File: src/rtl/stage_controller.sv
// rtl/stage_controller.sv - fighter game stage sequencer with hit-point tracking
module stage_controller #(
  parameter int HP_W       = 4,
  parameter int P1_HP_INIT = 5,
  parameter int P2_HP_INIT = 5,
  parameter int END_FRAMES = 180
) (
  input  logic            Clk,
  input  logic            Reset_n,
  input  logic            frame_clk,
  input  logic            start_key,
  input  logic            hit_p1,
  input  logic            hit_p2,
  output logic            start_l,
  output logic            battle_l,
  output logic            win_l,
  output logic            lose_l,
  output logic [HP_W-1:0] p1_hp,
  output logic [HP_W-1:0] p2_hp,
  output logic            game_rst
);

  localparam int CW = $clog2(END_FRAMES) + 1;
  localparam logic [CW-1:0]   LAST_FRAME = CW'(END_FRAMES - 1);
  localparam logic [HP_W-1:0] P1_INIT    = HP_W'(P1_HP_INIT);
  localparam logic [HP_W-1:0] P2_INIT    = HP_W'(P2_HP_INIT);

  typedef enum logic [1:0] {S_START, S_BATTLE, S_WIN, S_LOSE} state_t;

  state_t          state;
  logic [CW-1:0]   frame_cnt;
  logic            frame_s1, frame_s2, frame_h;
  logic            key_s1, key_s2, key_h;
  logic            tick, press;
  logic [HP_W-1:0] p1_nxt, p2_nxt;

  assign tick  = frame_s2 & ~frame_h;
  assign press = key_s2 & ~key_h;

  // Saturating decrement; both hits of one cycle land together.
  always_comb begin
    p1_nxt = p1_hp;
    p2_nxt = p2_hp;
    if (hit_p1 && p1_hp != '0) p1_nxt = p1_hp - 1'b1;
    if (hit_p2 && p2_hp != '0) p2_nxt = p2_hp - 1'b1;
  end

  always_ff @(posedge Clk or negedge Reset_n) begin
    if (!Reset_n) begin
      state     <= S_START;
      start_l   <= 1'b1;
      battle_l  <= 1'b0;
      win_l     <= 1'b0;
      lose_l    <= 1'b0;
      game_rst  <= 1'b0;
      p1_hp     <= P1_INIT;
      p2_hp     <= P2_INIT;
      frame_cnt <= '0;
      frame_s1  <= 1'b0;
      frame_s2  <= 1'b0;
      frame_h   <= 1'b0;
      key_s1    <= 1'b0;
      key_s2    <= 1'b0;
      key_h     <= 1'b0;
    end else begin
      frame_s1 <= frame_clk;
      frame_s2 <= frame_s1;
      frame_h  <= frame_s2;
      key_s1   <= start_key;
      key_s2   <= key_s1;
      key_h    <= key_s2;
      game_rst <= 1'b0;
      case (state)
        S_START: begin
          frame_cnt <= '0;
          if (press) begin
            state    <= S_BATTLE;
            start_l  <= 1'b0;
            battle_l <= 1'b1;
            game_rst <= 1'b1;
            p1_hp    <= P1_INIT;
            p2_hp    <= P2_INIT;
          end
        end
        S_BATTLE: begin
          frame_cnt <= '0;
          p1_hp     <= p1_nxt;
          p2_hp     <= p2_nxt;
          // Player 1 dying wins over player 2 dying, so a double kill is a loss.
          if (p1_nxt == '0) begin
            state    <= S_LOSE;
            battle_l <= 1'b0;
            lose_l   <= 1'b1;
          end else if (p2_nxt == '0) begin
            state    <= S_WIN;
            battle_l <= 1'b0;
            win_l    <= 1'b1;
          end
        end
        default: begin
          if (tick) begin
            if (frame_cnt == LAST_FRAME) begin
              state     <= S_START;
              frame_cnt <= '0;
              win_l     <= 1'b0;
              lose_l    <= 1'b0;
              start_l   <= 1'b1;
            end else begin
              frame_cnt <= frame_cnt + 1'b1;
            end
          end
        end
      endcase
    end
  end

endmodule

File: config.mk
export PLATFORM = asap7
export DESIGN_NAME = stage_controller
export DESIGN_NICKNAME = d
export VERILOG_FILES = /design/src/rtl/stage_controller.sv
export SDC_FILE = /design/constraint.sdc
export NUM_CORES = 1
export LEC_CHECK = 0
export ABC_CLOCK_PERIOD_IN_PS = 569
export BUFFER_PORTS_ARGS = -buffer_cell BUFx2_ASAP7_75t_R
export CAP_MARGIN = 20
export CORE_ASPECT_RATIO = 0.8
export CORE_MARGIN = 1
export CORE_UTILIZATION = 45
export CORNER = BC
export DETAILED_ROUTE_END_ITERATION = 16
export GPL_TIMING_DRIVEN = 0
export PLACE_DENSITY = 0.71
export SLEW_MARGIN = 30
export SYNTH_ARGS = -nofsm -noshare
export SYNTH_HDL_FRONTEND = slang
export SYNTH_SLANG_ARGS = --single-unit
File: constraint.sdc
# times in ps, capacitances in fF
create_clock -name Clk -period 569 [get_ports Clk]
set_clock_uncertainty 15 [all_clocks]
set_input_delay 0 -clock Clk [delete_from_list [all_inputs] [get_ports Clk]]
set_output_delay 0 -clock Clk [all_outputs]
set_load 0.5 [all_outputs]
File: asap7_excerpts/config.mk
# From asap7/config.mk (excerpt)
# The design's config.mk overrides what is set with ?=.
export DONT_USE_CELLS          = *x1p*_ASAP7* *xp*_ASAP7*
export DONT_USE_CELLS          += SDF* ICG*
export IO_PLACER_H             ?= M4
export IO_PLACER_V             ?= M5
export MIN_ROUTING_LAYER       ?= M2
export MIN_CLK_ROUTING_LAYER   ?= M4
export MAX_ROUTING_LAYER       ?= M7
File: asap7_excerpts/tech.lef
# From asap7/lef/asap7_tech_1x_201209.lef (excerpt)
LAYER M1
  TYPE ROUTING ;
  DIRECTION VERTICAL ;
  PITCH 0.036 ;
  WIDTH 0.018 ;
END M1
LAYER M2
  TYPE ROUTING ;
  DIRECTION HORIZONTAL ;
  WIDTH 0.018 ;
  PITCH 0.045 0.036 ;
END M2
LAYER M3
  TYPE ROUTING ;
  DIRECTION VERTICAL ;
  PITCH 0.036 ;
  WIDTH 0.018 ;
END M3
LAYER M4
  TYPE ROUTING ;
  DIRECTION HORIZONTAL ;
  PITCH 0.048 ;
  WIDTH 0.024 ;
END M4
LAYER M5
  TYPE ROUTING ;
  DIRECTION VERTICAL ;
  PITCH 0.048 ;
  WIDTH 0.024 ;
END M5
LAYER M6
  TYPE ROUTING ;
  DIRECTION HORIZONTAL ;
  PITCH 0.064 ;
  WIDTH 0.032 ;
END M6
LAYER M7
  TYPE ROUTING ;
  DIRECTION VERTICAL ;
  PITCH 0.064 ;
  WIDTH 0.032 ;
  TYPE ROUTING ;
  DIRECTION VERTICAL ;
END M7
# From asap7/lef/asap7sc7p5t_28_R_1x_220121a.lef (excerpt)
SITE asap7sc7p5t
  CLASS CORE ;
  SIZE 0.054 BY 0.270 ;
END asap7sc7p5t
File: asap7_excerpts/setRC.tcl
# From asap7/setRC.tcl (excerpt)
# Resistance in kohm and capacitance in fF, per um of wire. Final timing uses extracted values instead.
set_layer_rc -layer M2 -resistance 4.62311E-02 -capacitance 1.84542E-01
set_layer_rc -layer M3 -resistance 3.63251E-02 -capacitance 1.53955E-01
set_layer_rc -layer M4 -resistance 2.03083E-02 -capacitance 1.89434E-01
set_layer_rc -layer M5 -resistance 1.93005E-02 -capacitance 1.71593E-01
set_layer_rc -layer M6 -resistance 1.18619E-02 -capacitance 1.76146E-01
set_layer_rc -layer M7 -resistance 1.25311E-02 -capacitance 1.47030E-01
set_wire_rc -signal -resistance 3.23151E-02 -capacitance 1.73323E-01
set_wire_rc -clock -resistance 5.13971E-02 -capacitance 1.44549E-01
File: asap7_excerpts/cells.lib
/* Parts of the Liberty data used for synthesis and timing (excerpt, values as in the source).
   Cells: for some kinds of gate, the type with the most total area after synthesis of the first
   run. It also covers part of the worst setup path after synthesis of the first run. Some of that
   path's arcs have their delay table, in full. The other tables are samples, cut to their first
   index points. Units and nominal conditions, the same in each file, are given once. Other cells,
   attributes and tables are omitted. */
/* asap7/lib/NLDM/asap7sc7p5t_INVBUF_RVT_FF_nldm_220122.lib.gz */
library (asap7sc7p5t_INVBUF_RVT_FF_nldm_211120) {
  delay_model : table_lookup;
  capacitive_load_unit (1,ff);
  leakage_power_unit : "1pW";
  time_unit : "1ps";
  voltage_unit : "1V";
  nom_temperature : 0;
  nom_voltage : 0.77;
  operating_conditions (PVT_0P77V_0C) {
    process : 1;
    temperature : 0;
    voltage : 0.77;
  }
  cell (INVx1_ASAP7_75t_R) {
    area : 0.04374;
    leakage_power () {
      value : 32.6162;
    }
    pin (Y) {
      direction : output;
      function : "!A";
    }
    pin (A) {
      direction : input;
      capacitance : 0.683716;
    }
  }
}
/* asap7/lib/NLDM/asap7sc7p5t_SIMPLE_RVT_FF_nldm_211120.lib.gz */
library (asap7sc7p5t_SIMPLE_RVT_FF_nldm_250407) {
  lu_table_template (delay_template_7x7) {
    variable_1 : input_net_transition;
    variable_2 : total_output_net_capacitance;
  }
  cell (AND2x2_ASAP7_75t_R) {
    area : 0.08748;
    pin (Y) {
      direction : output;
      function : "(A * B)";
      timing () {
        related_pin : "B";
        timing_sense : positive_unate;
        timing_type : combinational;
        cell_rise (delay_template_7x7) {
          index_1 ("5, 10, 20, 40, 80, 160, 320");
          index_2 ("1.44, 2.88, 5.76, 11.52, 23.04, 46.08, 92.16");
          values ( \
            "14.5526, 17.064, 21.3821, 29.3052, 44.6323, 75.0805, 135.871", \
            "16.0074, 18.5079, 22.8394, 30.7643, 46.0984, 76.553, 137.348", \
            "18.674, 21.1732, 25.5252, 33.439, 48.7714, 79.2408, 140.036", \
            "22.2, 24.7497, 29.1523, 37.1895, 52.5519, 83.0027, 143.811", \
            "26.787, 29.3834, 33.8191, 41.8233, 57.2419, 87.7866, 148.593", \
            "32.2677, 35.0826, 39.6322, 47.6557, 62.9111, 93.4601, 154.605", \
            "38.3376, 41.5458, 46.4652, 54.6509, 69.957, 100.328, 161.188" \
          );
        }
      }
    }
    pin (A) {
      direction : input;
      capacitance : 0.565527;
    }
    pin (B) {
      direction : input;
      capacitance : 0.577011;
    }
  }
  cell (AND3x1_ASAP7_75t_R) {
    area : 0.08748;
    cell_leakage_power : 64.4823;
    leakage_power () {
      value : 64.4823;
    }
    pin (Y) {
      direction : output;
      function : "(A * B * C)";
    }
    pin (A) {
      direction : input;
      capacitance : 0.653322;
    }
    pin (B) {
      direction : input;
      capacitance : 0.612447;
    }
    pin (C) {
      direction : input;
      capacitance : 0.645417;
    }
  }
}
/* asap7/lib/NLDM/asap7sc7p5t_SEQ_RVT_FF_nldm_220123.lib */
library (asap7sc7p5t_SEQ_RVT_FF_nldm_220123) {
  lu_table_template (delay_template_7x7) {
    variable_1 : input_net_transition;
    variable_2 : total_output_net_capacitance;
  }
  power_lut_template (passive_power_template_7x1) {
    variable_1 : input_transition_time;
  }
  cell (DFFASRHQNx1_ASAP7_75t_R) {
    area : 0.37908;
    leakage_power () {
      value : 190.671;
    }
    pin (QN) {
      direction : output;
      function : "IQN";
      timing () {
        related_pin : "CLK";
        timing_sense : non_unate;
        timing_type : rising_edge;
        cell_fall (delay_template_7x7) {
          index_1 ("5, 10, 20, 40, 80, 160, 320");
          index_2 ("0.72, 1.44, 2.88, 5.76, 11.52, 23.04, 46.08");
          values ( \
            "36.5224, 40.4407, 46.7566, 56.3899, 71.9257, 99.6584, 153.253", \
            "38.0546, 41.9779, 48.2945, 57.9249, 73.4601, 101.169, 154.744", \
            "40.8568, 44.7739, 51.0991, 60.73, 76.2625, 103.966, 157.508", \
            "45.0069, 48.9207, 55.2367, 64.8754, 80.4174, 108.155, 161.747", \
            "50.5199, 54.4289, 60.7485, 70.3828, 85.9414, 113.695, 167.257", \
            "57.7569, 61.6462, 67.9493, 77.5765, 93.1119, 120.851, 174.49", \
            "66.8251, 70.6945, 76.9778, 86.5942, 102.135, 129.85, 183.41" \
          );
        }
      }
    }
    pin (CLK) {
      direction : input;
      capacitance : 0.503152;
      internal_power () {
        when : "(!D * !RESETN * !SETN * !QN)";
        rise_power (passive_power_template_7x1) {
          index_1 ("5, 10");
          values ( \
            "0.3345, 0.32966" \
          );
        }
      }
    }
    pin (D) {
      direction : input;
      capacitance : 0.623429;
    }
    pin (RESETN) {
      direction : input;
      capacitance : 0.802909;
    }
    pin (SETN) {
      direction : input;
      capacitance : 1.16446;
    }
    ff (IQN,IQNN) {
      clear : "!SETN";
      clocked_on : "CLK";
      next_state : "!D";
      preset : "!RESETN";
    }
  }
}
Word level (Yosys, flattened, before mapping)
Index checks and enable logic that the tools add are counted.
- bits in registers: 30
- bits of input ports: 6
- output and inout bits: 13
- word-level logic and storage cells: 84
- $add $sub $neg: 3
- eq/ne operators: 7
- muxes and demuxes: 31
- bitwise logic cells: 6
- reductions and logical operators: 22
- operator list (operator ; number):
    $mux 9 ; 3
    $pmux 4 s2 ; 2
    $mux 1 ; 13
    $mux 4 ; 3
    $reduce_and 4->1 ; 3
    $reduce_bool 2->1 ; 6
    $mux 2 ; 5
    $add 9x1->9 const B ; 1
    $eq 9x8->1 const B ; 1
    $logic_not 4->1 ; 2
    $ne 2x2->1 const B ; 4
    $pmux 1 s2 ; 4
    $reduce_bool 4->1 ; 2
    $sub 4x1->4 const B ; 2
    $reduce_bool 3->1 ; 2
    $reduce_and 5->1 ; 1
    $not 1->1 ; 4
    $pmux 2 s2 ; 1
    $ne 3x3->1 const B ; 1
    $reduce_and 3->1 ; 1
    $and 1x1->1 ; 2
    $eq 2x1->1 const B ; 1
    $logic_and 1x1->1 ; 2
    $logic_not 2->1 ; 1
    other kinds (2) ; 2

Depth between registers and ports, before layout
Gate-level depths: netlist of the first run.
- depth in word-level cells: 7
- gate-level depth with buffers: 6
- depth with buffers taken out: 5

Worst setup path before layout of the first run
No wires, ideal clock.
- path kind: reg2reg
- start: register frame_cnt[1]
- end: register frame_cnt[8]
- setup time: 14.6 ps
- arrival: 156.0 ps
- required time: 539.4 ps
- slack: 383.4 ps
- cell stages (with the launch flop): 6
- path buffers: 0
- clock period less this slack: 185.6 ps
- path through: DFFASRHQNx1 NOR2x2 AND5x2 AND3x1 XNOR2x1 AND2x2
- longest elaborated chain between the ends: 4
- elaborated cells between the ends (all ways): 5
- classes of those cells: add/sub: 1; eq/ne: 1; mux: 3
- RTL lines (what ; line ; source):
    from (decl) ; 31 ; logic [CW-1:0] frame_cnt;
    from (signal assigned) ; 109 ; frame_cnt <= frame_cnt + 1'b1;
    $add 9x1->9 or $eq 9x8->1 (tied branches) ; 109, 102 ;
    $mux 9 (*) ; 102 ; if (frame_cnt == LAST_FRAME) begin
    $mux 9 (*) ; 101 ; if (tick) begin
    $mux 9 (*) ; 73 ; case (state)
Mark *: on every way between the ends. The rest lies on a longest branch, timed or not. The select of a mux whose other input is x is not followed.
A chain may end at the register's enable or synchronous reset.

Worst setup path in the final report of the first run
- start: register p1_hp[2]
- end: register state[1]
- longest elaborated chain between the ends: 6
- elaborated cells between the ends (all ways): 9
- classes of those cells: add/sub: 1; eq/ne: 1; mux: 3; reduce/logical: 4
- RTL lines (what ; line ; source):
    from (decl) ; 18 ; output logic [HP_W-1:0] p1_hp,
    from (signal assigned) ; 87 ; p1_hp <= p1_nxt;
    parallel branches: the longest is 2 deep, another holds $sub 4x1->4 ; - ;
    $mux 4 (*) ; 44 ; if (hit_p1 && p1_hp != '0) p1_nxt = p1_hp - 1'b1;
    $logic_not 4->1 (*) ; 90 ; if (p1_nxt == '0) begin
    $ne 3x3->1 (no source line) or $mux 2 (tied branches) ; - ;
    $reduce_and 4->1 (no source line) or $pmux 2 s2 (tied branches) ; - ;
    to (signal assigned) ; 50 ; state <= S_START;
    to (signal assigned) ; 91 ; state <= S_LOSE;
    to (signal assigned) ; 95 ; state <= S_WIN;
    to (decl) ; 30 ; state_t state;
Every way passes the cells marked *.

Use of the excerpt's cells after synthesis of the first run
- instances and area (cell type ; number ; area (um^2)):
    DFFASRHQNx1 ; 30 ; 11.372
    INVx1 ; 25 ; 1.094
    AND3x1 ; 11 ; 0.962
    AND2x2 ; 10 ; 0.875
    other types (27) ; 73 ; 7.873
    total ; 149 ; 22.176

Worst setup path after synthesis of the first run, arc by arc
No wires, ideal clock.
- path kind: reg2reg
- clock arrival at the launching flip-flop: 0.0 ps
- arc by arc (cell type ; timing arc ; transitions ; input slew (ps) ; fanout ; load capacitance (fF) ; arc delay (ps)):
    DFFASRHQNx1 ; CLK->QN ; rise->fall ; 0.0 ; 4 ; 4.39 ; 50.3
    NOR2x2 ; B->Y ; fall->rise ; 34.0 ; 6 ; 4.66 ; 17.7
    AND5x2 ; D->Y ; rise->rise ; 23.3 ; 4 ; 2.95 ; 34.3
    AND3x1 ; B->Y ; rise->rise ; 16.7 ; 1 ; 1.68 ; 22.3
    XNOR2x1 ; B->Y ; rise->rise ; 14.9 ; 1 ; 0.58 ; 15.8
    AND2x2 ; B->Y ; rise->rise ; 13.7 ; 1 ; 0.62 ; 15.6
- arrival: 156.0 ps
- required time: 539.4 ps
- slack: 383.4 ps

==> impl_results.rst, run 1 <==
.. list-table::
   :header-rows: 1

   * - Metric
     - Value
   * - Endpoint type of the worst setup path
     - flop
   * - RSZ-0062 raised after global routing
     - false
   * - Max Transition Viols Final
     - 0
   * - Critical Setup Path Class
     - reg -> reg
   * - Number of hold violations in the final report
     - 0
   * - I/O pin cnt
     - 19
   * - Net count of the finished layout
     - 229
   * - Width of the die
     - just under 10 um
   * - Tightest Pin Transition
     - 103 ps
   * - P per Cell Area
     - ~9200 nW/um2
   * - DP Cell Count
     - 240
   * - Worst ir drop on vdd
     - 3000 uV
   * - Cell accounting for the most synthesized area
     - DFFASRHQNx1
   * - Data arrival time at the worst-slack endpoint
     - between 200 and 250 ps
   * - Share of the yosys chip area belonging to registers
     - 51.3%
   * - Bufs on Longest Clock Path
     - 2
   * - Critical Path RT
     - 578 ps
   * - Clock latency on the worst-skew pair
     - around 37 ps
   * - Flop2flop setup slack
     - about 370 ps
   * - Warning count from the yosys run
     - 1
   * - Result of the run
     - completed
   * - Clock tree from TritonCTS
     - done
   * - Antenna fix cells
     - 0
   * - Fraction of post-synthesis cell area in the top cell type by area
     - 51.3%
   * - Average wire length per cell after detail routing
     - approximately 1.3 um
   * - GRT Util Overall
     - 5.75%
   * - Setup Fix Bufs, Post-CTS
     - 0
   * - Clock-pin slew of the registers on the worst-case setup and hold paths
     - around 21 ps
   * - Unique masters post-synth
     - 31
   * - Grt ovf
     - 0
   * - Final critical delay including setup and external delays
     - 197 ps
   * - Pin count of the biggest net entering global routing
     - 31
   * - Initial Utilization
     - 48.0%
   * - P&R area growth vs syn
     - 27.8%
   * - First-pass GRT wire length
     - between 500 and 600 um
   * - H-tree levels
     - 2
   * - Count of vias placed by the detailed router
     - 1,570
   * - Final setup TNS
     - 0 ps
   * - Clock sink count
     - 30
   * - Row Count
     - 22
   * - Ratio of final minimum period to clock period
     - between 30 and 40%
   * - Family with the most delay on the worst path
     - simple AND/OR/NAND/NOR gates
   * - Rel. slew slack
     - between 60% and 70%
   * - Buffer cell driving the clock tree root
     - BUFx2
   * - Synthesized cell area
     - approximately 22 um2
   * - HPWL reported at the end of detailed placement
     - between 200 and 300 um
   * - Peak per-stage delay on the critical path
     - about 55 ps
   * - F_max
     - 5080 MHz
   * - First-iteration detailed-routing DRC count
     - 15
   * - Cell breakdown of the critical path
     - AND3x1, AOI211x1, NAND2x1, AO21x1, AND2x2
   * - Setup violation total in the final timing report
     - 0
   * - Launching element type of the critical path
     - flop
   * - Gate Count Post-Synth
     - 149
   * - Post-DRT Antenna Nets
     - 0
   * - Max stage delay cell, worst path
     - DFFASRHQNx1
   * - Fill count
     - 244
   * - Bufs and invs on worst path
     - 0
   * - Synthesized area per cell
     - 0.149 um2
   * - Placement-stage worst setup slack
     - 377 ps
   * - Routed via count divided by cell count
     - 5.86
   * - DRC violations left
     - 0
   * - Core footprint
     - 46.2 um2
   * - Number of synthesized register bits
     - 30
   * - Area enclosed by the die boundary
     - 81.5 um2
   * - Min-Delay Path Class
     - in -> reg
   * - Post-detailed-routing wire length
     - 358 um
   * - Leakage dissipation
     - 13.9 nW
   * - Critical path peak fanout
     - 5
   * - Last weighted congestion value of the routability-driven placer
     - 0.542
   * - Initial DRT Pass Iterations
     - 2
   * - Number of buffers created by CTS
     - 5
   * - Max-cap violation count
     - 0
   * - Share of final-layout standard cells stronger than drive strength 1
     - between 30% and 40%
   * - Count of hold-fix buffers inserted at cts
     - 20
   * - Count of instances resized after the clock tree is built
     - 0
   * - Number of buffer cells added on primary ports
     - 18
   * - Main area contributors after synthesis
     - DFFASRHQNx1 51%, INVx1 4.9%, AND3x1 4.3%, AND2x2 3.9%, AO21x1 3.9%
   * - Worst setup margin
     - 372 ps
   * - Number of non-filler instances in the completed layout
     - 268
   * - Vertical die dimension
     - 8.28 um
   * - Via count of the first global-routing pass
     - 1,449
==> worst paths after layout <==
check                           startpoint  cells after the start        to
worst min-delay path                hit_p2                      6  p2_hp[0]
worst max-delay path              p1_hp[2]                      5  state[1]
worst max register to register    p1_hp[2]                      5  state[1]
min in group asynchronous          Reset_n                      5  frame_s1
max in group asynchronous          Reset_n                      5  p1_hp[2]
worst min register to register      key_s1                      1    key_s2
==> layout by cell type, fill, tap and decap left out, drive strengths merged, types with 4 or more instances in the layout <==
| cell | netlist | layout |
|---|---|---|
| NAND2 | 8 | 8 |
| NOR2 | 4 | 4 |
| TIEHI | 1 | 30 |
| AOI21 | 4 | 4 |
| BUF | 3 | 49 |
| AND5 | 4 | 4 |
| AO21 | 10 | 10 |
| DFFASRHQN | 30 | 30 |
| OAI21 | 5 | 5 |
| AND3 | 11 | 11 |
| XNOR2 | 5 | 5 |
| AND2 | 10 | 10 |
| AND4 | 4 | 4 |
| OR3 | 8 | 8 |
| INV | 29 | 29 |
==> metal layers <==
metal	routed length [um]	up-vias	GRT usage (%)
M1	-	610	-
M2	139	862	12.1
M3	173	80	11.3
M4	31	18	2.68
M5	13	0	2.13
M6	0	0	0
M7	0	-	0
==> state kept, by name (all words and copies together), names as in the netlist, 2 cells and up <==
signal and flops:
p1_hp 4, frame_cnt 9, p2_hp 4, state 2
==> synthesized netlist by cell type <==
cell,count
AND2x2,10
AND3x1,11
AND4x1,3
AND4x2,1
AND5x1,3
AND5x2,1
AO21x1,10
AO221x1,1
AO32x1,2
AOI211x1,1
AOI21x1,4
BUFx2,1
BUFx4f,1
BUFx6f,1
DFFASRHQNx1,30
INVx1,25
INVx2,2
INVx3,2
NAND2x1,8
NOR2x1,3
NOR2x2,1
OA211x2,1
OA21x2,2
OAI21x1,5
OR2x2,2
OR3x1,8
OR5x1,2
TIEHIx1,1
XNOR2x1,2
XNOR2x2,3
XOR2x2,2
==> worst reg2reg max path, stage by stage (launching register included) <==
cell and delay [ps]:
DFFASRHQNx1 55, AND3x1 31, AOI211x1 27, NAND2x1 25, AO21x1 17, AND2x2 14
==> layout make-up <==
class / instances / area [um2] / share of cell area, %
Timing Repair Buffer: 38 / 2.77 / 9.77
Tap cell: 44 / 1.28 / 4.53
Multi-Input combinational cell: 86 / 9.07 / 32.0
Tie cell: 30 / 1.31 / 4.63
Buffer: 3 / 0.335 / 1.18
Inverter: 29 / 1.36 / 4.78
Sequential cell: 30 / 11.4 / 40.1
Clock buffer: 8 / 0.846 / 2.98
==> cell families after synthesis <==
family,count (synthesis),synth area share [%]
XOR/XNOR,7,5.19
AND/OR/NAND/NOR,53,23.1
flip-flops,30,51.3
buffers and inverters,32,7.63
AO/OA/AOI/OAI,26,12.6
other,1,0.197
==> through the flow <==
stage | hold slack, ps | power (mW) | instance area [um2] | util (%)
detailed placement | -13.9 | 0.199 | 26.0 | 56.4
global placement | -13.8 | 0.198 | 26.0 | 56.4
CTS | 1.39 | 0.263 | 28.3 | 61.4
finish | 2.04 | 0.262 | 28.3 | 61.4
global route | 2.40 | 0.270 | 28.3 | 61.4
floorplan | -40.8 | 0.177 | 23.4 | -
==> power by group <==
part | leakage [nW] | switching (mW) | total [mW] | internal, mW
sequential | 3.40 | 0.0220 | 0.112 | 0.0899
clock | 0.641 | 0.0273 | 0.0610 | 0.0337
combinational | 9.87 | 0.0396 | 0.0892 | 0.0495
total | 13.9 | 0.0890 | 0.262 | 0.173
(Power assumes the default switching activity.)
==> run 2: changes to the inputs <==
--- a/config.mk
+++ b/config.mk
@@ -5,7 +5,8 @@
 export SDC_FILE = /design/constraint.sdc
 export NUM_CORES = 1
 export LEC_CHECK = 0
-export ABC_CLOCK_PERIOD_IN_PS = 569
+export ABC_AREA = 1
+export ABC_CLOCK_PERIOD_IN_PS = 200
 export BUFFER_PORTS_ARGS = -buffer_cell BUFx2_ASAP7_75t_R
 export CAP_MARGIN = 20
 export CORE_ASPECT_RATIO = 0.8
@@ -14,7 +15,7 @@
 export CORNER = BC
 export DETAILED_ROUTE_END_ITERATION = 16
 export GPL_TIMING_DRIVEN = 0
-export PLACE_DENSITY = 0.71
+export PLACE_DENSITY = 0.7
 export SLEW_MARGIN = 30
 export SYNTH_ARGS = -nofsm -noshare
 export SYNTH_HDL_FRONTEND = slang
==> constraint.sdc (replaced) <==
# times in ps, capacitances in fF
create_clock -name Clk -period 200 [get_ports Clk]
set_clock_uncertainty 15 [all_clocks]
set_input_delay 0 -clock Clk [delete_from_list [all_inputs] [get_ports Clk]]
set_output_delay 0 -clock Clk [all_outputs]
set_load 0.5 [all_outputs]
==> run 2 against run 1 <==
Compared with the run above:
- fmax rose by 4.3%
- die area rose by 12%
- sequential cell count did not move
- clock-buffer cell count did not move
- register-to-register slack got worse by 360 ps
- critical endpoint is now state[0]
- hold slack improved by 0.53 ps
- area after synthesis rose by 15%
- critical path depth rose by 2
- sequential power rose by 86%
==> impl_results.rst, run 2 <==
.. list-table::
   :header-rows: 1

   * - Metric
     - Value
   * - Result of the run
     - completed (unchanged)
   * - Most frequent cells in the layout
     - 44 x BUFx2, 30 x DFFASRHQNx1, 30 x TIEHIx1, 28 x INVx1, 16 x NAND2x1 (was 45 x BUFx2, 30 x DFFASRHQNx1, 30 x TIEHIx1, 25 x INVx1, 11 x AND3x1)
   * - Switching share of power
     - 32.0% (was 34.0%)
   * - Critical Path RT
     - 209 ps (was 578 ps)
   * - Cell internal power dissipation
     - 321 uW (was 173 uW)
   * - Final setup TNS
     - 0 ps (unchanged)
   * - Launching element type of the critical path
     - flop (unchanged)
   * - P&R area growth vs syn
     - 25.0% (was 27.8%)
   * - Top flip-flop cell by instance count after synthesis
     - DFFASRHQNx1 (unchanged)
   * - Flop2flop setup slack
     - 11 ps (was 372 ps)
   * - Rel. slew slack
     - 68.6% (was 67.9%)
   * - Beginning of the worst register-to-register path
     - p1_hp[0] (was p1_hp[2])
   * - Max-cap violation count
     - 0 (unchanged)
   * - Row Count
     - 24 (was 22)
   * - Endpoint type of the worst setup path
     - flop (unchanged)
   * - Family with the most delay on the worst path
     - flip-flops (was simple AND/OR/NAND/NOR gates)
   * - Post-DRT Antenna Nets
     - 0 (unchanged)
   * - GRT Util Overall
     - 5.96% (was 5.75%)
   * - Leakage dissipation
     - 17.4 nW (was 13.9 nW)
   * - Cell accounting for the most synthesized area
     - DFFASRHQNx1 (unchanged)
   * - Number of synthesized register bits
     - 30 (unchanged)
   * - Hold path startpoint
     - hit_p2 (unchanged)
   * - Unique masters post-synth
     - 34 (was 31)
   * - Bufs on Longest Clock Path
     - 2 (unchanged)
   * - Main area contributors after synthesis
     - DFFASRHQNx1 45%, OAI21x1 5.9%, NAND2x1 5.5%, AOI21x1 5.0%, INVx1 4.8% (was DFFASRHQNx1 51%, INVx1 4.9%, AND3x1 4.3%, AND2x2 3.9%, AO21x1 3.9%)
   * - Capture instance of the worst register-to-register path
     - state[0] (was state[1])
   * - Last weighted congestion value of the routability-driven placer
     - 0.533 (was 0.542)
   * - Commonest cells post-synth
     - 30 x DFFASRHQNx1, 28 x INVx1, 16 x NAND2x1 (was 30 x DFFASRHQNx1, 25 x INVx1, 11 x AND3x1)
   * - Area enclosed by the die boundary
     - 91.0 um2 (was 81.5 um2)
   * - Warning count from the yosys run
     - 1 (unchanged)
   * - Cell breakdown of the critical path
     - NAND2x2, INVx2, AOI21x1, NAND2x1, OAI21x1, OAI21x1, AOI21x1 (was AND3x1, AOI211x1, NAND2x1, AO21x1, AND2x2)
   * - Power consumption
     - 472 uW (was 262 uW)
   * - Buffer cell driving the clock tree root
     - BUFx2 (unchanged)
   * - Synthesized cell area
     - 25.5 um2 (was 22.2 um2)
   * - Core footprint
     - 54.2 um2 (was 46.2 um2)
   * - End point of the most critical hold path
     - p2_hp[3] (was p2_hp[0])
   * - Clock-pin slew of the registers on the worst-case setup and hold paths
     - 21 ps (about the same)
   * - I/O pin cnt
     - 19 (unchanged)
   * - Max Transition Viols Final
     - 0 (unchanged)
   * - DRC violations left
     - 0 (unchanged)
   * - First-iteration detailed-routing DRC count
     - 40 (was 15)
   * - Tightest Pin Transition
     - 100 ps (was 103 ps)
   * - Sequential cell fraction of total power
     - 44.0% (was 42.7%)
   * - H-tree levels
     - 2 (unchanged)
   * - Register with the highest flop count
     - frame_cnt (unchanged)
   * - Number of flip-flops in the largest register
     - 9 (unchanged)
   * - Clock tree from TritonCTS
     - done (unchanged)
   * - Fraction of post-synthesis cell area in the top cell type by area
     - 44.6% (was 51.3%)
   * - F_max
     - 5300 MHz (was 5080 MHz)
   * - Count of vias placed by the detailed router
     - 1,706 (was 1,570)
   * - Peak per-stage delay on the critical path
     - 62 ps (was 55 ps)
   * - Top-count cell post-synth
     - DFFASRHQNx1 (unchanged)
   * - Initial DRT Pass Iterations
     - 3 (was 2)
   * - Critical Setup Path Class
     - reg -> reg (unchanged)
   * - Routed via count divided by cell count
     - 5.63 (was 5.86)
   * - Most common cell after layout, fill and taps aside
     - BUFx2 (unchanged)
   * - R2R depth
     - 7 (was 5)
   * - Hold Path Stages
     - 5 (was 6)
   * - Critical path peak fanout
     - 6 (was 5)
   * - First-pass GRT wire length
     - 695 um (was 595 um)
   * - Post-detailed-routing wire length
     - 408 um (was 358 um)
   * - Worst ir drop on vdd
     - 4780 uV (was 3000 uV)
   * - Via count of the first global-routing pass
     - 1,569 (was 1,449)
   * - Data arrival time at the worst-slack endpoint
     - 198 ps (was 206 ps)
   * - Vertical die dimension
     - 8.73 um (was 8.28 um)
   * - Antenna fix cells
     - 0 (unchanged)
   * - RSZ-0062 raised after global routing
     - false (unchanged)
   * - Width of the die
     - 10.4 um (was 9.85 um)
   * - Pin count of the biggest net entering global routing
     - 31 (unchanged)
   * - Share of final-layout standard cells stronger than drive strength 1
     - 34.5% (was 33.9%)
   * - Max stage delay cell, worst path
     - DFFASRHQNx1 (unchanged)
   * - Initial Utilization
     - 47.0% (was 48.0%)
   * - Final design utilization
     - 58.8% (was 61.4%)
   * - Setup violation total in the final timing report
     - 0 (unchanged)
   * - Clock latency on the worst-skew pair
     - 37 ps (about the same)
   * - Ratio of final minimum period to clock period
     - 94.3% (was 34.6%)
   * - Worst setup margin
     - 11.3 ps (was 372 ps)
   * - Gate Count Post-Synth
     - 179 (was 149)
   * - Fraction of synthesis flops using an asynchronous set or reset pin
     - 100% (unchanged)
   * - Number of buffer cells added on primary ports
     - 18 (unchanged)
   * - P per Cell Area
     - 14,800 nW/um2 (was 9250 nW/um2)
   * - Part of the total power dissipated in the clock network
     - 36.3% (was 23.3%)
   * - Grt ovf
     - 0 (unchanged)
   * - Number of hold violations in the final report
     - 0 (unchanged)
   * - Count of instances resized after the clock tree is built
     - 0 (unchanged)
   * - Bufs and invs on worst path
     - 1 (was 0)
   * - Sw power
     - 151 uW (was 89.0 uW)
   * - Top Registers
     - frame_cnt: 9 flops, p1_hp: 4 flops, p2_hp: 4 flops (unchanged)
   * - Average wire length per cell after detail routing
     - 1.35 um (was 1.34 um)
   * - Min-Delay Path Class
     - in -> reg (unchanged)
   * - Number of buffers created by CTS
     - 5 (unchanged)
   * - Placement-stage worst setup slack
     - 9.98 ps (was 377 ps)
   * - Net count of the finished layout
     - 260 (was 229)
   * - Clock sink count
     - 30 (unchanged)
   * - Share of the yosys chip area belonging to registers
     - 44.6% (was 51.3%)
   * - Final critical delay including setup and external delays
     - 189 ps (was 197 ps)
   * - Synthesized area per cell
     - 0.142 um2 (was 0.149 um2)
   * - HPWL reported at the end of detailed placement
     - 310 um (was 262 um)
   * - Gate power share
     - 19.7% (was 34.0%)
run 2: cell types whose count changed after synthesis, sizes merged, moves of 3 or more:
| cell | delta |
|---|---|
| NOR2 | +12 |
| NAND2 | +11 |
| INV | +8 |
| OAI21 | +8 |
| AOI21 | +7 |
| OR3 | -7 |
| NAND3 | +6 |
| XNOR2 | -5 |
| AND5 | -4 |
| AND2 | -3 |
| AND3 | -3 |
| AND4 | -3 |
run 2: layout make-up:
class                      instances  area (um2)
buffer                             4       0.467
clock buffer                       8       0.846
fill                             305        22.4
inverter                          37        1.91
multi-input combinational        107        11.7
sequential                        30        11.4
tap                               48        1.40
tie                               30        1.31
timing repair buffer              39        2.86
run 2: what timing repair did:
action | 4_1_cts | 5_1_grt
hold buffers | 20 | 0
endpoints found under the hold margin | 42 | 0
endpoints found under the setup margin | 0 | 1
setup buffers | 0 | 1
run 2: routing by layer:
layer / GRT usage, % / wire length, um
M7: 0 / 0
M6: 0 / 0
M5: 1.72 / 10
M4: 1.98 / 24
M3: 10.5 / 184
M2: 15.0 / 189
run 2: per-stage QoR:
step	hold WS (ps)	instances	cell area [um2]
2_1_floorplan	-40.8	208	26.8
3_3_place_gp	-13.9	274	29.5
3_5_place_dp	-13.9	274	29.5
4_1_cts	1.93	302	31.8
5_1_grt	2.66	303	31.9
6_report	2.56	303	31.9
run 2: logic make-up after synthesis:
family                 count (synthesis)  synth area share [%]
AND/OR/NAND/NOR                       65                  27.3
buffers and inverters                 41                  9.32
other                                  1                 0.172
flip-flops                            30                  44.6
AO/OA/AOI/OAI                         42                  18.6
run 2: tightest hold or removal path, stage by stage:
cell	delay [ps]
BUFx2	10
BUFx2	12
AND2x2	16
NAND2x1	8
OA211x2	22
run 2: worst max-delay path by stage:
stage | start | endpoint | slack, ps | depth (start not counted)
CTS | frame_cnt[0] | state[0] | 5 | 7
finish | p1_hp[0] | state[0] | 11 | 7
global route | frame_cnt[1] | state[0] | 6 | 7
global placement | frame_cnt[0] | state[0] | 12 | 7
floorplan | frame_cnt[0] | frame_cnt[4] | 20 | 5
detailed placement | frame_cnt[0] | state[0] | 10 | 7
run 2: power by group through the flow:
| stage | clock network (mW) | logic [mW] | registers [mW] |
|---|---|---|---|
| after CTS | 0.173 | 0.0887 | 0.209 |
| after global routing | 0.179 | 0.0967 | 0.209 |
| after floorplan | 0 | 0.0693 | 0.211 |
| after detailed placement | 0 | 0.0802 | 0.214 |
| final | 0.171 | 0.0927 | 0.208 |
| after global placement | 0 | 0.0794 | 0.214 |
==> run 3: changes to the inputs <==
--- a/config.mk
+++ b/config.mk
@@ -7,15 +7,15 @@
 export LEC_CHECK = 0
 export ABC_AREA = 1
 export ABC_CLOCK_PERIOD_IN_PS = 200
-export BUFFER_PORTS_ARGS = -buffer_cell BUFx2_ASAP7_75t_R
 export CAP_MARGIN = 20
 export CORE_ASPECT_RATIO = 0.8
 export CORE_MARGIN = 1
-export CORE_UTILIZATION = 45
+export CORE_UTILIZATION = 62
 export CORNER = BC
 export DETAILED_ROUTE_END_ITERATION = 16
+export DONT_BUFFER_PORTS = 1
 export GPL_TIMING_DRIVEN = 0
-export PLACE_DENSITY = 0.7
+export PLACE_DENSITY = 0.85
 export SLEW_MARGIN = 30
 export SYNTH_ARGS = -nofsm -noshare
 export SYNTH_HDL_FRONTEND = slang
==> run 3 against run 2 <==
Compared with the run above:
- die area decreased by 22%
- core utilization increased by 20 points
- sequential power is essentially flat
- power fell by 11%
- cell count fell by 6.9%
- setup slack got worse by 2.0 ps
- sequential share of layout area grew 1.7 points
- combinational power up 2%
- non-clock buffer count is 12 lower
- critical path type unchanged
==> impl_results.rst, run 3 (synthesis results as in run 2) <==
.. list-table::
   :header-rows: 1

   * - Metric
     - Value
   * - Most common cell after layout, fill and taps aside
     - BUFx2 (unchanged)
   * - Most frequent cells in the layout
     - 32 x BUFx2, 30 x DFFASRHQNx1, 30 x TIEHIx1, 28 x INVx1, 16 x NAND2x1 (was 44 x BUFx2, 30 x DFFASRHQNx1, 30 x TIEHIx1, 28 x INVx1, 16 x NAND2x1)
   * - Gate power share
     - 22.4% (was 19.7%)
   * - GRT Util Overall
     - 8.03% (was 5.96%)
   * - F_max
     - 5250 MHz (was 5300 MHz)
   * - Family with the most delay on the worst path
     - simple AND/OR/NAND/NOR gates (was flip-flops)
   * - Last weighted congestion value of the routability-driven placer
     - 0.521 (was 0.533)
   * - Endpoint type of the worst setup path
     - flop (unchanged)
   * - Grt ovf
     - 0 (unchanged)
   * - DP Area
     - 27.9 um2 (was 29.5 um2)
   * - Average wire length per cell after detail routing
     - 1.53 um (was 1.35 um)
   * - Net count of the finished layout
     - 248 (was 260)
   * - H-tree levels
     - 2 (unchanged)
   * - Top Registers
     - frame_cnt: 9 flops, p1_hp: 4 flops, p2_hp: 4 flops (unchanged)
   * - Count of vias placed by the detailed router
     - 1,732 (was 1,706)
   * - Post-DRT Antenna Nets
     - 0 (unchanged)
   * - Count of instances resized after the clock tree is built
     - 0 (unchanged)
   * - Bufs on Longest Clock Path
     - 2 (unchanged)
   * - Worst ir drop on vdd
     - 3400 uV (was 4780 uV)
   * - Clock latency on the worst-skew pair
     - 36 ps (was 37 ps)
   * - Initial Utilization
     - 66.2% (was 47.0%)
   * - Clock tree from TritonCTS
     - done (unchanged)
   * - Cell internal power dissipation
     - 273 uW (was 321 uW)
   * - I/O pin cnt
     - 19 (unchanged)
   * - Critical Path RT
     - 207 ps (was 209 ps)
   * - Post-detailed-routing wire length
     - 432 um (was 408 um)
   * - Tightest Pin Transition
     - 102 ps (was 100 ps)
   * - Max-cap violation count
     - 0 (unchanged)
   * - Launching element type of the critical path
     - flop (unchanged)
   * - HPWL reported at the end of detailed placement
     - 313 um (was 310 um)
   * - Critical path peak fanout
     - 6 (unchanged)
   * - Max stage delay cell, worst path
     - DFFASRHQNx1 (unchanged)
   * - Register with the highest flop count
     - frame_cnt (unchanged)
   * - Hold Path Stages
     - 5 (unchanged)
   * - Via count of the first global-routing pass
     - 1,623 (was 1,569)
   * - Final critical delay including setup and external delays
     - 191 ps (was 189 ps)
   * - Hold path startpoint
     - hit_p2 (unchanged)
   * - Pin count of the biggest net entering global routing
     - 31 (unchanged)
   * - R2R depth
     - 7 (unchanged)
   * - Leakage dissipation
     - 16.2 nW (was 17.4 nW)
   * - Rel. slew slack
     - 68.2% (was 68.6%)
   * - Result of the run
     - completed (unchanged)
   * - Number of buffers created by CTS
     - 5 (unchanged)
   * - Vertical die dimension
     - 7.74 um (was 8.73 um)
   * - Setup violation total in the final timing report
     - 0 (unchanged)
   * - Flop2flop setup slack
     - 9 ps (was 11 ps)
   * - DRC violations left
     - 0 (unchanged)
   * - Part of the total power dissipated in the clock network
     - 28.0% (was 36.3%)
   * - Critical Setup Path Class
     - reg -> reg (unchanged)
   * - Fin area
     - 30.4 um2 (was 31.9 um2)
   * - P per Cell Area
     - 13,800 nW/um2 (was 14,800 nW/um2)
   * - Clock sink count
     - 30 (unchanged)
   * - First-pass GRT wire length
     - 721 um (was 695 um)
   * - Cell breakdown of the critical path
     - NOR2x2, AND2x4, NAND3x2, NOR2x2, INVx4, OAI21x1, AOI21x1 (was NAND2x2, INVx2, AOI21x1, NAND2x1, OAI21x1, OAI21x1, AOI21x1)
   * - Sequential cell fraction of total power
     - 49.7% (was 44.0%)
   * - Capture instance of the worst register-to-register path
     - state[0] (unchanged)
   * - Ratio of final minimum period to clock period
     - 95.3% (was 94.3%)
   * - End point of the most critical hold path
     - p2_hp[3] (unchanged)
   * - Beginning of the worst register-to-register path
     - frame_cnt[0] (was p1_hp[0])
   * - RSZ-0062 raised after global routing
     - false (unchanged)
   * - Switching share of power
     - 35.2% (was 32.0%)
   * - Bufs and invs on worst path
     - 1 (unchanged)
   * - Final design utilization
     - 79.1% (was 58.8%)
   * - Final setup TNS
     - 0 ps (unchanged)
   * - Max Transition Viols Final
     - 0 (unchanged)
   * - Data arrival time at the worst-slack endpoint
     - 198 ps (about the same)
   * - DP Cell Count
     - 248 (was 274)
   * - First-iteration detailed-routing DRC count
     - 30 (was 40)
   * - Core footprint
     - 38.5 um2 (was 54.2 um2)
   * - Width of the die
     - 9.17 um (was 10.4 um)
   * - Initial DRT Pass Iterations
     - 2 (was 3)
   * - Number of hold violations in the final report
     - 0 (unchanged)
   * - Number of flip-flops in the largest register
     - 9 (unchanged)
   * - Buffer cell driving the clock tree root
     - BUFx2 (unchanged)
   * - Clock-pin slew of the registers on the worst-case setup and hold paths
     - 19 ps (was 21 ps)
   * - Antenna fix cells
     - 0 (unchanged)
   * - Row Count
     - 20 (was 24)
   * - Sw power
     - 148 uW (was 151 uW)
   * - Area enclosed by the die boundary
     - 70.9 um2 (was 91.0 um2)
   * - Peak per-stage delay on the critical path
     - 56 ps (was 62 ps)
   * - Number of buffer cells added on primary ports
     - 0 (was 18)
   * - Min-Delay Path Class
     - in -> reg (unchanged)
   * - Share of final-layout standard cells stronger than drive strength 1
     - 31.0% (was 34.5%)
   * - Cell type with the highest occurrence count on the critical path
     - NOR2x2
   * - Number of non-filler instances in the completed layout
     - 282 (was 303)
   * - P&R area growth vs syn
     - 19.4% (was 25.0%)
   * - Routed via count divided by cell count
     - 6.14 (was 5.63)
-- run 3: cell types whose count changed in the layout (fill, tap and decap cells not counted) --
cell    change
BUFx8       -1
BUFx2      -12
BUFx3       +1
BUFx12      -1
-- run 3: per-stage QoR --
stage	power, mW	hold WS, ps	setup slack (ps)
after floorplan	0.280	-40.8	19.7
after global placement	0.285	-32.3	12.5
after detailed placement	0.288	-33.0	10.6
after CTS	0.415	3.83	6.76
after global routing	0.434	3.20	2.65
final	0.421	4.94	9.35
-- run 3: how the worst max path moves through the flow --
| stage | start | end | cells after the start |
|---|---|---|---|
| floorplan | frame_cnt[0] | frame_cnt[4] | 5 |
| global placement | frame_cnt[0] | state[0] | 7 |
| detailed placement | frame_cnt[0] | state[0] | 7 |
| CTS | frame_cnt[0] | state[0] | 7 |
| global route | frame_cnt[0] | state[0] | 7 |
| finish | frame_cnt[0] | state[0] | 7 |
-- run 3: metal layers --
| metal | up-vias | global-route usage, % | routed length (um) |
|---|---|---|---|
| M4 | 18 | 3.06 | 34 |
| M1 | 659 | - | - |
| M2 | 968 | 17.0 | 164 |
| M7 | - | 0 | 0 |
| M5 | 0 | 2.00 | 10 |
| M6 | 0 | 0 | 0 |
| M3 | 87 | 17.1 | 222 |
-- run 3: worst register-to-register path: cells and delay by family, from the launching register on --
kind	cells	stage delay, ps
buf+inv	1	9
simple gates	4	78
compound gates	2	20
flops	1	56
-- run 3: timing repair --
action,in CTS,in global routing
hold buffers,25,0
setup buffers,0,2
endpoints found under the setup margin,0,1
hold endpoints to repair,45,0
-- run 3: area by class of cell --
| cell class | instances | area, um2 |
|---|---|---|
| inverter | 37 | 1.91 |
| tap | 40 | 1.17 |
| tie | 30 | 1.31 |
| multi-input combinational | 107 | 11.7 |
| fill | 198 | 8.05 |
| timing repair buffer | 27 | 2.00 |
| sequential | 30 | 11.4 |
| buffer | 4 | 0.467 |
| clock buffer | 7 | 0.510 |
-- run 3: power groups by stage --
stage,sequential (mW),clock [mW],combinational (mW)
CTS,0.209,0.118,0.0882
floorplan,0.211,0,0.0693
detailed placement,0.214,0,0.0733
global route,0.211,0.124,0.0987
global placement,0.214,0,0.0718
finish,0.209,0.118,0.0941
